<file path="config.mk">
export PLATFORM = asap7
export DESIGN_NAME = key_cmd_queue
export DESIGN_NICKNAME = d
export VERILOG_FILES = /design/src/rtl/key_cmd_queue.sv
export SDC_FILE = /design/constraint.sdc
export NUM_CORES = 1
export LEC_CHECK = 0
export BUFFER_PORTS_ARGS = -buffer_cell BUFx2_ASAP7_75t_R
export CORE_ASPECT_RATIO = 0.8
export CORE_MARGIN = 3
export CORE_UTILIZATION = 25
export CORNER = WC
export CTS_BUF_LIST = BUFx4_ASAP7_75t_R BUFx8_ASAP7_75t_R BUFx16f_ASAP7_75t_R
export CTS_CLUSTER_SIZE = 28
export DETAILED_ROUTE_END_ITERATION = 7
export PLACE_DENSITY = 0.51
export SYNTH_ARGS = -nofsm -noshare
export SYNTH_HDL_FRONTEND = slang
export SYNTH_SLANG_ARGS = --single-unit
</file>
<file path="constraint.sdc">
# times in ps, capacitances in fF
create_clock -name clk -period 870 [get_ports clk]
set_input_delay 261 -clock clk [delete_from_list [all_inputs] [get_ports clk]]
set_output_delay 261 -clock clk [all_outputs]
set_load 0.5 [all_outputs]
</file>
<file path="src/rtl/key_cmd_queue.sv">
// key_cmd_queue: keypad code synchronizer, hold qualifier, command mapper and 4-entry FWFT command FIFO.
// Optional feature macro: KEY_CMD_REPEAT_EN (auto-repeat of held direction keys).
module key_cmd_queue #(
  parameter int unsigned STABLE_CYCLES = 500000,
  parameter int unsigned REPEAT_DELAY  = 25000000,
  parameter int unsigned REPEAT_PERIOD = 7500000
) (
  input  logic       clk,
  input  logic       reset,
  input  logic       key_down,
  input  logic [3:0] key_value,
  input  logic       cmd_ready,
  output logic       cmd_valid,
  output logic [2:0] cmd,
  output logic       cmd_drop,
  output logic       key_held
);
  typedef enum logic [1:0] {IDLE, QUAL, HELD} state_t;

  localparam logic [19:0] STABLE_LAST = 20'(STABLE_CYCLES - 1);

  state_t      state;
  logic        down_meta, key_down_s;
  logic [3:0]  key_meta, key_s, code;
  logic [19:0] stab_cnt;
  logic [2:0]  mem [4];
  logic [1:0]  rd_ptr, wr_ptr;
  logic [2:0]  count;
  logic        map_valid;
  logic [2:0]  map_cmd;
  logic        same_key, press_fire, ev, pop, push, full;

  always_ff @(posedge clk or posedge reset) begin
    if (reset) begin
      down_meta  <= 1'b0;
      key_down_s <= 1'b0;
      key_meta   <= '0;
      key_s      <= '0;
    end else begin
      down_meta  <= key_down;
      key_down_s <= down_meta;
      key_meta   <= key_value;
      key_s      <= key_meta;
    end
  end

  always_comb begin
    map_valid = 1'b1;
    map_cmd   = 3'd0;
    case (code)
      4'd1:    map_cmd = 3'd0;
      4'd9:    map_cmd = 3'd1;
      4'd4:    map_cmd = 3'd2;
      4'd6:    map_cmd = 3'd3;
      4'd5:    map_cmd = 3'd4;
      4'd15:   map_cmd = 3'd5;
      default: map_valid = 1'b0;
    endcase
  end

  assign same_key   = key_down_s && (key_s == code);
  assign press_fire = (state == QUAL) && same_key && (stab_cnt == STABLE_LAST);

`ifdef KEY_CMD_REPEAT_EN
  localparam logic [24:0] DELAY_LAST  = 25'(REPEAT_DELAY - 1);
  localparam logic [24:0] PERIOD_LAST = 25'(REPEAT_PERIOD - 1);

  logic [24:0] rep_cnt;
  logic        rep_first, rep_due, rep_fire;

  // rep_first selects the initial delay until the first repeat has fired
  assign rep_due  = rep_cnt == (rep_first ? DELAY_LAST : PERIOD_LAST);
  assign rep_fire = (state == HELD) && same_key && rep_due && !map_cmd[2];

  always_ff @(posedge clk or posedge reset) begin
    if (reset) begin
      rep_cnt   <= '0;
      rep_first <= 1'b1;
    end else if (press_fire) begin
      rep_cnt   <= '0;
      rep_first <= 1'b1;
    end else if ((state == HELD) && same_key) begin
      if (rep_due) begin
        rep_cnt   <= '0;
        rep_first <= 1'b0;
      end else begin
        rep_cnt <= rep_cnt + 25'd1;
      end
    end
  end

  assign ev = map_valid && (press_fire || rep_fire);
`else
  assign ev = map_valid && press_fire;
`endif

  always_ff @(posedge clk or posedge reset) begin
    if (reset) begin
      state    <= IDLE;
      code     <= '0;
      stab_cnt <= '0;
      key_held <= 1'b0;
    end else begin
      case (state)
        IDLE: if (key_down_s) begin
          code     <= key_s;
          stab_cnt <= '0;
          state    <= QUAL;
        end
        QUAL: begin
          if (!key_down_s) begin
            state <= IDLE;
          end else if (key_s != code) begin
            code     <= key_s;
            stab_cnt <= '0;
          end else if (press_fire) begin
            state    <= HELD;
            key_held <= 1'b1;
          end else begin
            stab_cnt <= stab_cnt + 20'd1;
          end
        end
        HELD: begin
          if (!key_down_s) begin
            state    <= IDLE;
            key_held <= 1'b0;
          end else if (key_s != code) begin
            code     <= key_s;
            stab_cnt <= '0;
            state    <= QUAL;
            key_held <= 1'b0;
          end
        end
        default: state <= IDLE;
      endcase
    end
  end

  assign full      = count == 3'd4;
  assign cmd_valid = count != 3'd0;
  assign cmd       = mem[rd_ptr];
  assign pop       = cmd_valid && cmd_ready;
  // a pop on a full FIFO frees the slot the write pointer already points at
  assign push      = ev && (!full || pop);

  always_ff @(posedge clk or posedge reset) begin
    if (reset) begin
      rd_ptr   <= '0;
      wr_ptr   <= '0;
      count    <= '0;
      cmd_drop <= 1'b0;
      for (int unsigned i = 0; i < 4; i++) mem[i] <= '0;
    end else begin
      cmd_drop <= ev && full && !pop;
      if (push) begin
        mem[wr_ptr] <= map_cmd;
        wr_ptr      <= wr_ptr + 2'd1;
      end
      if (pop) rd_ptr <= rd_ptr + 2'd1;
      case ({push, pop})
        2'b10:   count <= count + 3'd1;
        2'b01:   count <= count - 3'd1;
        default: count <= count;
      endcase
    end
  end
endmodule

</file>
# Word level (Yosys, flattened, before mapping)

Index checks and enable logic that the tools add are counted.

$lt $le $gt $ge: 3
Mux-type cells: 33
Reduce and logical (&&, ||, !) cells: 24
Bitwise gates (word level): 2
$add $sub $neg: 5
Equality and inequality tests: 26

Operators by type and width:

| kind                                             | count |
|---|---|
| two-way mux 20 bit                               | 6 |
| one-hot mux 20 bit (3 select lines)              | 1 |
| adder 20 x 1 -> 20 bit (second input constant)   | 1 |
| == test 20 x 19 -> 1 bit (second input constant) | 1 |
| one-hot mux 3 bit (5 select lines)               | 1 |
| bitwise mux 12 bit                               | 1 |
| == test 4 x 3 -> 1 bit (second input constant)   | 3 |
| two-way mux 2 bit                                | 6 |
| two-way mux 4 bit                                | 3 |
| inequality test 2 bit (second input constant)    | 6 |
| logical AND 1 bit                                | 9 |
| two-way mux 3 bit                                | 3 |
| inequality test 3 bit (second input constant)    | 3 |
| == test 4 bit (second input constant)            | 2 |
| one-hot mux 4 bit (2 select lines)               | 1 |
| AND reduction 4 bit                              | 2 |
| binary-select mux 3 bit (select 2 bit)           | 1 |
| demux 3 bit (select 2 bit)                       | 1 |
| >= comparator 3 bit (second input constant)      | 2 |
| two-way mux 1 bit                                | 6 |
| inverter 2 -> 3 bit                              | 2 |
| one-hot mux 2 bit (3 select lines)               | 1 |
| one-hot mux 3 bit (2 select lines)               | 1 |
| AND reduction 6 bit                              | 1 |
| other kinds (21)                                 | 29 |

Word-level logic and storage cells: 109
Input port bits: 8
Bits in registers: 57

# Longest topological paths before layout

Gate-level depths: netlist (run 1).

Depth in word-level cells: 8
Gate-level depth with buffers: 9
Mapped depth without buffers: 6

# Worst setup path before layout (run 1)

OpenSTA, ideal clock, no wires.

Path type: register to output
Start point: register rd_ptr[1]
End point: output cmd[0]
Data arrival time: 254.6 ps
Buffers on the path: 1
Slack: 354.4 ps
Cell stages (with the launch flop): 4
Required time: 609.0 ps
Cell sequence: DFFASRHQNx1 > BUFx2 > OA211x2 > AO21x1

Longest elaborated chain between the ends: 4

RTL lines:

| element                                               | RTL line | RTL |
|---|---|---|
| start: declaration                                    | 27       | `logic [1:0] rd_ptr, wr_ptr;` |
| start signal: assignment                              | 159      | `if (pop) rd_ptr <= rd_ptr + 2'd1;` |
| inverter 2 -> 3 bit (not written as such)             | 141      | `assign cmd = mem[rd_ptr];` |
| binary-select mux 3 bit (select 2 bit)                | 141      |  |
| two-way mux 3 bit (not written as such) (2 in series) | 141      |  |
| end: declaration                                      | 14       | `output logic [2:0] cmd,` |

Every way passes these cells. The select of a mux whose other input is x is not followed.

# Final worst setup path (run 1)

Ends and elaborated chain as after synthesis.

==> impl_results.md, run 1 <==
* Arrival time worst endpoint at roughly 400 ps
* Share of cells above drive strength 1 at between 20% and 30%
* Most frequent cells in the layout: DFFASRHQNx1, TIEHIx1, INVx1
* DRT iter0 DRCs at between 70 and 80
* Vias in the first global route at 2641
* PD cells at about 2500 nW/um^2
* Overflow after GRT at 0
* Fin. Hold Viols at 0
* Area fraction in and, or, nand and nor cells after synthesis at a little under a quarter
* Peak VDD IR at 0.00116 V
* Post-CTS setup buffers at 0
* Syn Std Cell Area at about 46 um^2
* Final worst path period need at 668 ps
* Final HPWL DP at 571 um
* Compound-gate portion of the synthesized area at between 10% and 20%
* Seq cells post-synth at 57
* Fin nets at 375
* Status: complete, no violations
* Gpl congestion at ~0.53
* Req. time, crit path at between 600 and 700 ps
* Synth warn at 1
* Non-Filler Instances at between 400 and 500
* CTS buffer count at 9
* Largest net degree at the start of global routing at 40
* Post-synthesis adder-cell area fraction at less than 1%
* Slew @ Worst Pin at 272 ps
* Final WL at roughly 790 um
* Slew Viols, Final at 0
* Root buffer cell: BUFx4
* Register area share after synthesis at between 40% and 50%
* CP peak stage delay at ~160 ps
* Fmax at ~1500 MHz
* Setup-failing EPs final at 0
* Synth unique cells at 33
* P_leak at just under 500 nW
* Htree depth at 3
* Critical path peak fanout at 13
* Max clock buf depth at 2
* CTS tree: built
* Syn-to-layout area delta at 12.8%
* DR pass1 iterations at 4
* CORE AREA at 175 um^2
* Setup_tns at 0 ps
* Critical setup path kind: reg -> out
* Max Cap Viol at 0
* Ratio of final minimum period to clock period at about three quarters
* RSZ-0062 raised after global routing: no
* Die outline height at roughly 18 um
* Slew HR at roughly 15%
* Mapped Avg Cell Area at approximately 0.15 um^2
* Antenna diodes at 0
* Clk slew on worst S/H paths at around 34 ps
* Hold buffers post-CTS at 0
* Wire length of the first global-routing pass at between 1 and 1.5 mm
* Skew-Pair Late Insertion Delay at between 90 and 100 ps
* CP startpoint kind: register
* DR WL/cell at between 1.5 and 2 um
* Worst path cell trace: NAND2x1 > OA211x2 > AO21x1 > BUFx2
* DRC at 0
* Final ANT Viol Nets at 0
* Initial Utilization at 26.1%
* Via density at 6.22
* Worst setup EP type: output port
* Row cnt at 43
* Die width at around 21 um
* Syn Inst Count at a little over 300
* CTS Sinks at 57
* DP Cell Count at ~440
* Boundary Pins at 14
* Fill cell count at 807
* Hold Crit Class: reg -> reg
* Via count at approximately 2900
* CP max stage cell: DFFASRHQNx1
* Worst Skew at between 6 and 7 ps
* DIE AREA at ~380 um^2
* Xor and xnor fraction of the mapped netlist area at approximately 7.4%
* CTS-repair resized insts at 0
* Largest family of logic cells by synthesized area: simple AND/OR/NAND/NOR gates
* Quantity of I/O buffers inserted on ports at 13
* GRT Total Usage at 2.65%
* Worst hold margin at 68.0 ps
-- critical path: cells and delay by family (launching register included) --
family / cells / cell delay [ps]
AOI/OAI and AO/OA: 2 / 95
and+or+nand+nor: 1 / 26
buffers and inverters: 1 / 29
DFF: 1 / 163
-- final timing paths --
| path | startpoint | end | slack (ps) | cells past startpoint |
|---|---|---|---|---|
| max | rd_ptr[1]$_DFFE_PP0P_ | cmd[0] | 202 | 4 |
| min | key_meta[0]$_DFF_PP0_ | key_s[0]$_DFF_PP0_ | 68 | 1 |
| max reg2reg | code[1]$_DFFE_PP0P_ | stab_cnt[17]$_DFFE_PP0P_ | 267 | 5 |
| min reg2reg | key_meta[0]$_DFF_PP0_ | key_s[0]$_DFF_PP0_ | 68 | 1 |
| max in group asynchronous | reset | key_meta[1]$_DFF_PP0_ | 493 | 3 |
| min in group asynchronous | reset | mem[10]$_DFFE_PP0P_ | 208 | 2 |
-- stage by stage --
stage	total power [mW]	setup slack [ps]	util, %	area (um^2)
floorplan	0.0802	354	-	48.1
global placement	0.0835	284	28.5	49.9
detailed placement	0.0837	273	28.5	49.9
CTS	0.128	198	29.4	51.5
global route	0.133	179	29.4	51.5
finish	0.127	202	29.4	51.5
-- cell usage after synthesis (all sizes together) --
cell        n  share of area, %
NAND3       1              0.35
AOI21       7               1.8
NOR2       12               2.3
OR3        19               3.6
AO32        1              0.26
INV        36               3.5
NAND2      23               4.4
OR4         6               1.3
OR2         8               1.7
AND4        4              0.93
MAJ         1              0.29
OR5         3              0.77
TIEHI       1             0.096
DFFASRHQN  57                47
XNOR2       9               3.2
OAI21      13               3.3
OA21       17               3.8
XOR2       12               4.2
AOI211      1              0.38
AND2       12               2.3
AND5        9               3.1
AO21       11               2.1
BUF        16               3.8
OA211       7               1.8
AND3       15               2.9
AOI221      1              0.45
-- sequential cells by signal, summed over array words and instances (netlist names), 2 cells and up --
signal,flops
code,4
mem,12
key_s,4
stab_cnt,20
key_meta,4
rd_ptr,2
wr_ptr,2
count,3
state,2
-- cell type report --
type | instances | area [um^2] | share of cell area, %
sequential | 57 | 21.6 | 42.0
tap | 86 | 2.51 | 4.87
multi-input combinational | 192 | 20.7 | 40.1
clock inverter | 7 | 0.671 | 1.30
clock buffer | 9 | 0.919 | 1.78
inverter | 36 | 1.60 | 3.12
timing repair buffer | 14 | 1.02 | 1.98
tie | 57 | 2.49 | 4.84
-- where the power goes --
part / internal, mW / switching, mW / total (mW)
logic: 0.0164 / 0.0126 / 0.0293
clock network: 0.0182 / 0.0263 / 0.0446
registers: 0.0451 / 0.00762 / 0.0528
-- layer usage --
layer / wire length (um) / share of wire (%) / GRT usage (%)
M7: 0 / 0 / 0
M6: 0 / 0 / 0
M5: 12 / 1.5 / 0.565
M4: 65 / 8.2 / 1.41
M3: 337 / 43 / 4.41
M2: 373 / 47 / 6.61
-- kinds of logic (layout without fill, tap and decap cells) --
kind of cell	after synthesis	after routing
XOR/XNOR	21	21
flip-flops	57	57
adder cells (fa/ha/maj)	1	1
AND/OR/NAND/NOR	112	112
other	1	57
AO/OA/AOI/OAI	58	58
buffers and inverters	52	66
Note: power is estimated with default switching activity, not from simulation.
==> run 2: changes to the inputs <==
--- a/config.mk
+++ b/config.mk
@@ -13,7 +13,7 @@
 export CTS_BUF_LIST = BUFx4_ASAP7_75t_R BUFx8_ASAP7_75t_R BUFx16f_ASAP7_75t_R
 export CTS_CLUSTER_SIZE = 28
 export DETAILED_ROUTE_END_ITERATION = 7
-export PLACE_DENSITY = 0.51
+export PLACE_DENSITY = 0.53
 export SYNTH_ARGS = -nofsm -noshare
 export SYNTH_HDL_FRONTEND = slang
 export SYNTH_SLANG_ARGS = --single-unit
==> constraint.sdc (replaced) <==
# times in ps, capacitances in fF
create_clock -name clk -period 561 [get_ports clk]
set_input_delay 168.3 -clock clk [delete_from_list [all_inputs] [get_ports clk]]
set_output_delay 168.3 -clock clk [all_outputs]
set_load 0.5 [all_outputs]
==> impl_results.md, run 2 (synthesis gave the netlist of run 1 again) <==
* Status: complete, no violations
* M4 Routed Length at 57 um
* CP max stage cell: DFFASRHQNx1
* Final worst path period need at between 500 and 600 ps
* Fin nets at just under 400
* Peak VDD IR at 0.00237 V
* Critical path peak fanout at 6
* M3 wire length at between 300 and 400 um
* Finished Core Util at 30.2%
* Largest regs: stab_cnt x20, mem x12
* Worst Skew at ~6.1 ps
* RR Endpoint: stab_cnt[12]$_DFFE_PP0P_
* Die width at about 21 um
* DIE AREA at about 380 um^2
* Via density at between 6 and 7
* CTS-repair resized insts at 0
* Req. time, crit path at 620 ps
* GRT Total Usage at 2.58%
* RSZ-0062 raised after global routing: no
* Most frequent cells in the layout: DFFASRHQNx1, TIEHIx1, INVx1
* Hold Crit Class: reg -> reg
* Skew-Pair Late Insertion Delay at 89 ps
* Final HPWL DP at ~600 um
* Setup-failing EPs final at 0
* Fmax at about 1900 MHz
* Final ANT Viol Nets at 0
* Max Used Layer: M5
* Bufs and invs on worst path at 1
* Routed M2 length at approximately 380 um
* Largest net degree at the start of global routing at 37
* Slew @ Worst Pin at ~170 ps
* Syn-to-layout area delta at 15.9%
* Arrival time worst endpoint at ~590 ps
* Reg with most FFs: stab_cnt
* Max clock buf depth at 2
* Reg2Reg Launch Point: stab_cnt[3]$_DFFE_PP0P_
* CTS Sinks at 57
* DR WL/cell at ~1.7 um
* Non-Filler Instances at around 470
* Via count at around 2900
* Htree depth at 3
* Wire length of the first global-routing pass at between 1 and 1.5 mm
* DP Cell Count at 453
* CORE AREA at 175 um^2
* Critical path origin: stab_cnt[3]$_DFFE_PP0P_
* Clk slew on worst S/H paths at a little under 30 ps
* Max reg flops at 20
* Critical path's top delay family: simple AND/OR/NAND/NOR gates
* Share of cells above drive strength 1 at about 30%
* Antenna diodes at 0
* Root buffer cell: BUFx4
* Slew Viols, Final at 0
* Fin. Hold Viols at 0
* CTS buffer count at 9
* P_leak at 508 nW
* Overflow after GRT at 0
* Length in cells of the worst reg-to-reg path at 6
* Final WL at slightly below 800 um
* Quantity of I/O buffers inserted on ports at 13
* DRT iter0 DRCs at 42
* Gpl congestion at roughly 0.52
* Fill cell count at 828
* Ratio of final minimum period to clock period at between 90% and 100%
* Worst path cell trace: OR5x1 > OR4x1 > OR3x1 > BUFx2 > OAI21x1 > OA211x2
* Row cnt at 43
* PD cells at 3930 nW/um^2
* Worst setup path end: stab_cnt[12]$_DFFE_PP0P_
* R2r setup slk at around 34 ps
* Max Cap Viol at 0
* Crit path depth at 6
* Initial Utilization at a little over a quarter
* Vias in the first global route at 2610
* CTS tree: built
* Critical setup path kind: reg -> reg
* Setup_tns at 0 ps
* Die outline height at ~18 um
* CP peak stage delay at between 100 and 150 ps
* DRC at 0
* Slew HR at ~47%
* DR pass1 iterations at 2
* CP startpoint kind: register
* Boundary Pins at 14
* Worst setup EP type: register
## run 2: changes by cell type in the layout (fill, tap and decap cells not counted), moves of 2 or more
cell    previous run  this run
BUFx4              9        11
INVx5              2         0
BUFx2             14        25
BUFx6f             0         2
INVx4              4         0
BUFx8              0         3
## run 2: repair_timing
| action | in CTS | in global routing |
|---|---|---|
| hold endpoints to repair | 0 | 0 |
| hold buffers | 0 | 0 |
| pin swaps | 0 | 0 |
| endpoints found under the setup margin | 3 | 1 |
| setup buffers | 1 | 2 |
## run 2: worst min-delay path by stage
| stage | start | end | slack [ps] | cells past startpoint |
|---|---|---|---|---|
| after global placement | key_meta[0]$_DFF_PP0_ | key_s[0]$_DFF_PP0_ | 68 | 1 |
| final | key_meta[2]$_DFF_PP0_ | key_s[2]$_DFF_PP0_ | 66 | 1 |
| after CTS | key_meta[2]$_DFF_PP0_ | key_s[2]$_DFF_PP0_ | 69 | 1 |
| after floorplan | down_meta$_DFF_PP0_ | key_down_s$_DFF_PP0_ | 67 | 1 |
| after global routing | key_down | down_meta$_DFF_PP0_ | 68 | 1 |
| after detailed placement | down_meta$_DFF_PP0_ | key_down_s$_DFF_PP0_ | 69 | 1 |
## run 2: layer usage
| metal | up-vias | global-route usage, % |
|---|---|---|
| M5 | 0 | 0.555 |
| M7 | - | 0 |
| M3 | 107 | 4.49 |
| M1 | 1118 | - |
| M2 | 1670 | 6.15 |
| M4 | 15 | 1.42 |
| M6 | 0 | 0 |
## run 2: final cells by class
type | count | area (um^2) | share of cell area (%)
well taps | 86 | 2.51 | 4.74
clock inverters | 2 | 0.131 | 0.248
flip-flops and latches | 57 | 21.6 | 40.9
multi-input cells | 192 | 20.7 | 39.1
inverters | 36 | 1.60 | 3.03
repair buffers | 28 | 2.20 | 4.17
tie cells | 57 | 2.49 | 4.72
clock buffers | 14 | 1.65 | 3.12
## run 2: where the power goes
part | leakage [nW] | internal [mW] | switching, mW | total, mW
clock | 29.8 | 0.0423 | 0.0335 | 0.0758
combinational | 359 | 0.0293 | 0.0261 | 0.0558
sequential | 119 | 0.0700 | 0.00610 | 0.0763
## run 2: through the flow
stage | area [um^2] | setup WS [ps] | hold WS (ps) | total power [mW]
final | 52.9 | 34.0 | 65.8 | 0.208
after global routing | 52.9 | 19.5 | 68.2 | 0.218
after CTS | 52.7 | 16.0 | 68.9 | 0.209
after detailed placement | 50.8 | 40.5 | 69.4 | 0.131
after global placement | 50.8 | 53.3 | 68.0 | 0.130
after floorplan | 48.1 | 65.5 | 67.2 | 0.124
==> run 3: changes to the inputs <==
--- a/config.mk
+++ b/config.mk
@@ -5,6 +5,7 @@
 export SDC_FILE = /design/constraint.sdc
 export NUM_CORES = 1
 export LEC_CHECK = 0
+export ABC_AREA = 1
 export BUFFER_PORTS_ARGS = -buffer_cell BUFx2_ASAP7_75t_R
 export CORE_ASPECT_RATIO = 0.8
 export CORE_MARGIN = 3
==> impl_results.md, run 3 <==
* Die width at between 20 and 25 um
* CP startpoint kind: register
* DIE AREA at about 400 um^2
* Worst Skew at 6.69 ps
* Cell taking the most area after synthesis: DFFASRHQNx1
* Die outline height at about 18 um
* Most frequent cells in the layout: INVx1, DFFASRHQNx1, TIEHIx1
* Fin nets at between 400 and 500
* Reg with most FFs: stab_cnt
* Critical path peak fanout at 5
* Initial Utilization at 25.8%
* Worst setup EP type: output port
* Via density at slightly below 6
* Final instance area at ~56 um^2
* Setup-failing EPs final at 0
* GRT Total Usage at 2.82%
* Post-DP Area at 54.4 um^2
* Clk slew on worst S/H paths at 30 ps
* Final HPWL DP at approximately 640 um
* Max Cap Viol at 0
* Syn-to-layout area delta at 15.3%
* DR pass1 iterations at 3
* Req. time, crit path at 393 ps
* Top cell type's share of synthesized area at 44.3%
* Syn Inst Count at about 350
* Max clock buf depth at 2
* RSZ-0062 raised after global routing: no
* Slew HR at 14.0%
* Slew @ Worst Pin at around 280 ps
* Vias in the first global route at 2849
* Slew Viols, Final at 0
* Largest regs: stab_cnt x20, mem x12
* Wire length of the first global-routing pass at between 1 and 1.5 mm
* Status: complete, no violations
* Share of cells above drive strength 1 at between 20% and 30%
* CTS Sinks at between 50 and 60
* Register area share after synthesis at 44.3%
* DP Cell Count at 510
* Largest net degree at the start of global routing at 58
* DR WL/cell at roughly 1.7 um
* Setup_tns at 0 ps
* CTS tree: built
* Fin. Hold Viols at 0
* Finished Core Util at ~30%
* Htree depth at 3
* CP max stage cell: DFFASRHQNx1
* DRC at 0
* Peak VDD IR at ~0.0011 V
* Arrival time worst endpoint at approximately 360 ps
* Non-Filler Instances at 528
* Bufs and invs on worst path at 2
* Root buffer cell: BUFx4
* Row cnt at between 40 and 50
* Synth unique cells at 33
* Mapped Avg Cell Area at ~0.14 um^2
* Syn Std Cell Area at between 40 and 50 um^2
* Final WL at 885 um
* Quantity of I/O buffers inserted on ports at 13
* Overflow after GRT at 0
* Final worst path period need at 528 ps
* Synth warn at 1
* Fmax at ~1900 MHz
* Final ANT Viol Nets at 0
* Antenna diodes at 0
* Ratio of final minimum period to clock period at 94.0%
* Via count at ~3100
* DRT iter0 DRCs at about 110
* Main synth FF type: DFFASRHQNx1
* P_leak at approximately 530 nW
* CP peak stage delay at roughly 110 ps
* Seq cells post-synth at 57
* Worst path cell trace: INVx2 > AO21x1 > AO21x1 > NAND2x1 > BUFx2
* Fill cell count at between 800 and 900
* Boundary Pins at 14
* Max reg flops at 20
* Skew-Pair Late Insertion Delay at 92 ps
* CTS buffer count at 9
* Ys async rst share at 100%
* Critical setup path kind: reg -> out
* Critical path's top delay family: flip-flops
* Hold buffers post-CTS at 0
* Commonest cells post-synth: INVx1, DFFASRHQNx1, NAND2x1
* Cell seen most often among critical-path stages: AO21x1
* CORE AREA at around 190 um^2
* Hold Crit Class: reg -> reg
* PD cells at between 4000 and 5000 nW/um^2
* Top cells by area, synth: DFFASRHQNx1, OAI21x1, NAND2x1
* Most common cell in the netlist: INVx1
* Gpl congestion at ~0.53
run 3: cell count changes in the layout (fill, tap and decap cells not counted), moves of 6 or more:
cell,previous run,this run
INVx1,35,57
NOR2x1,12,30
OAI21x1,13,30
AO21x1,11,26
NAND2x1,23,34
OR3x1,19,9
OA211x2,7,0
AND5x1,7,1
NOR3x1,0,6
XNOR2x2,8,2
run 3: metal layers:
| metal | track usage, % | wire length [um] |
|---|---|---|
| M2 | 6.85 | 398 |
| M3 | 4.76 | 393 |
| M4 | 1.03 | 65 |
| M5 | 1.24 | 28 |
| M6 | 0 | 0 |
| M7 | 0 | 0 |
run 3: path summary, 6_finish.rpt:
path	from	end	slack, ps	depth (start not counted)
setup / recovery	rd_ptr[0]$_DFFE_PP0P_	cmd[2]	33	5
hold / removal	key_meta[2]$_DFF_PP0_	key_s[2]$_DFF_PP0_	64	1
setup reg to reg	stab_cnt[9]$_DFFE_PP0P_	code[1]$_DFFE_PP0P_	36	9
hold reg to reg	key_meta[2]$_DFF_PP0_	key_s[2]$_DFF_PP0_	64	1
max in group asynchronous	reset	stab_cnt[17]$_DFFE_PP0P_	352	2
min in group asynchronous	reset	mem[8]$_DFFE_PP0P_	141	2
run 3: logic make-up (layout without fill, tap and decap cells):
group | after synthesis | count (layout) | share of synthesized area (%)
simple gates | 132 | 132 | 26.5
compound gates | 79 | 79 | 17.1
buf+inv | 68 | 99 | 7.27
flops | 57 | 57 | 44.3
xor+xnor | 14 | 14 | 4.73
other cells | 1 | 57 | 0.0898
run 3: repair_timing:
item                                    CTS  global route
setup buffers                             0             2
gates resized for setup                   1             1
endpoints found under the setup margin    3             3
run 3: through the flow:
stage | setup WS [ps] | hold WS, ps | power, mW
after floorplan | 88.6 | 67.2 | 0.153
after detailed placement | 40.9 | 68.8 | 0.165
after global routing | 9.58 | 66.5 | 0.244
after global placement | 46.8 | 67.9 | 0.164
after CTS | 1.53 | 65.1 | 0.234
final | 33.4 | 64.0 | 0.233
run 3: cell type report:
class | count | area (um^2) | area share [%]
clock buffer | 11 | 1.20 | 2.13
clock inverter | 5 | 0.365 | 0.649
inverter | 61 | 2.74 | 4.88
multi-input combinational | 225 | 23.5 | 41.9
sequential | 57 | 21.6 | 38.5
tap | 90 | 2.62 | 4.67
tie | 57 | 2.49 | 4.44
timing repair buffer | 22 | 1.63 | 2.91
run 3: where the power goes:
part | internal [mW] | total, mW | switching [mW] | leakage [nW]
registers | 0.0737 | 0.0811 | 0.00727 | 119
logic | 0.0385 | 0.0833 | 0.0445 | 383
clock network | 0.0323 | 0.0685 | 0.0362 | 25.1
total | 0.144 | 0.233 | 0.0879 | 527
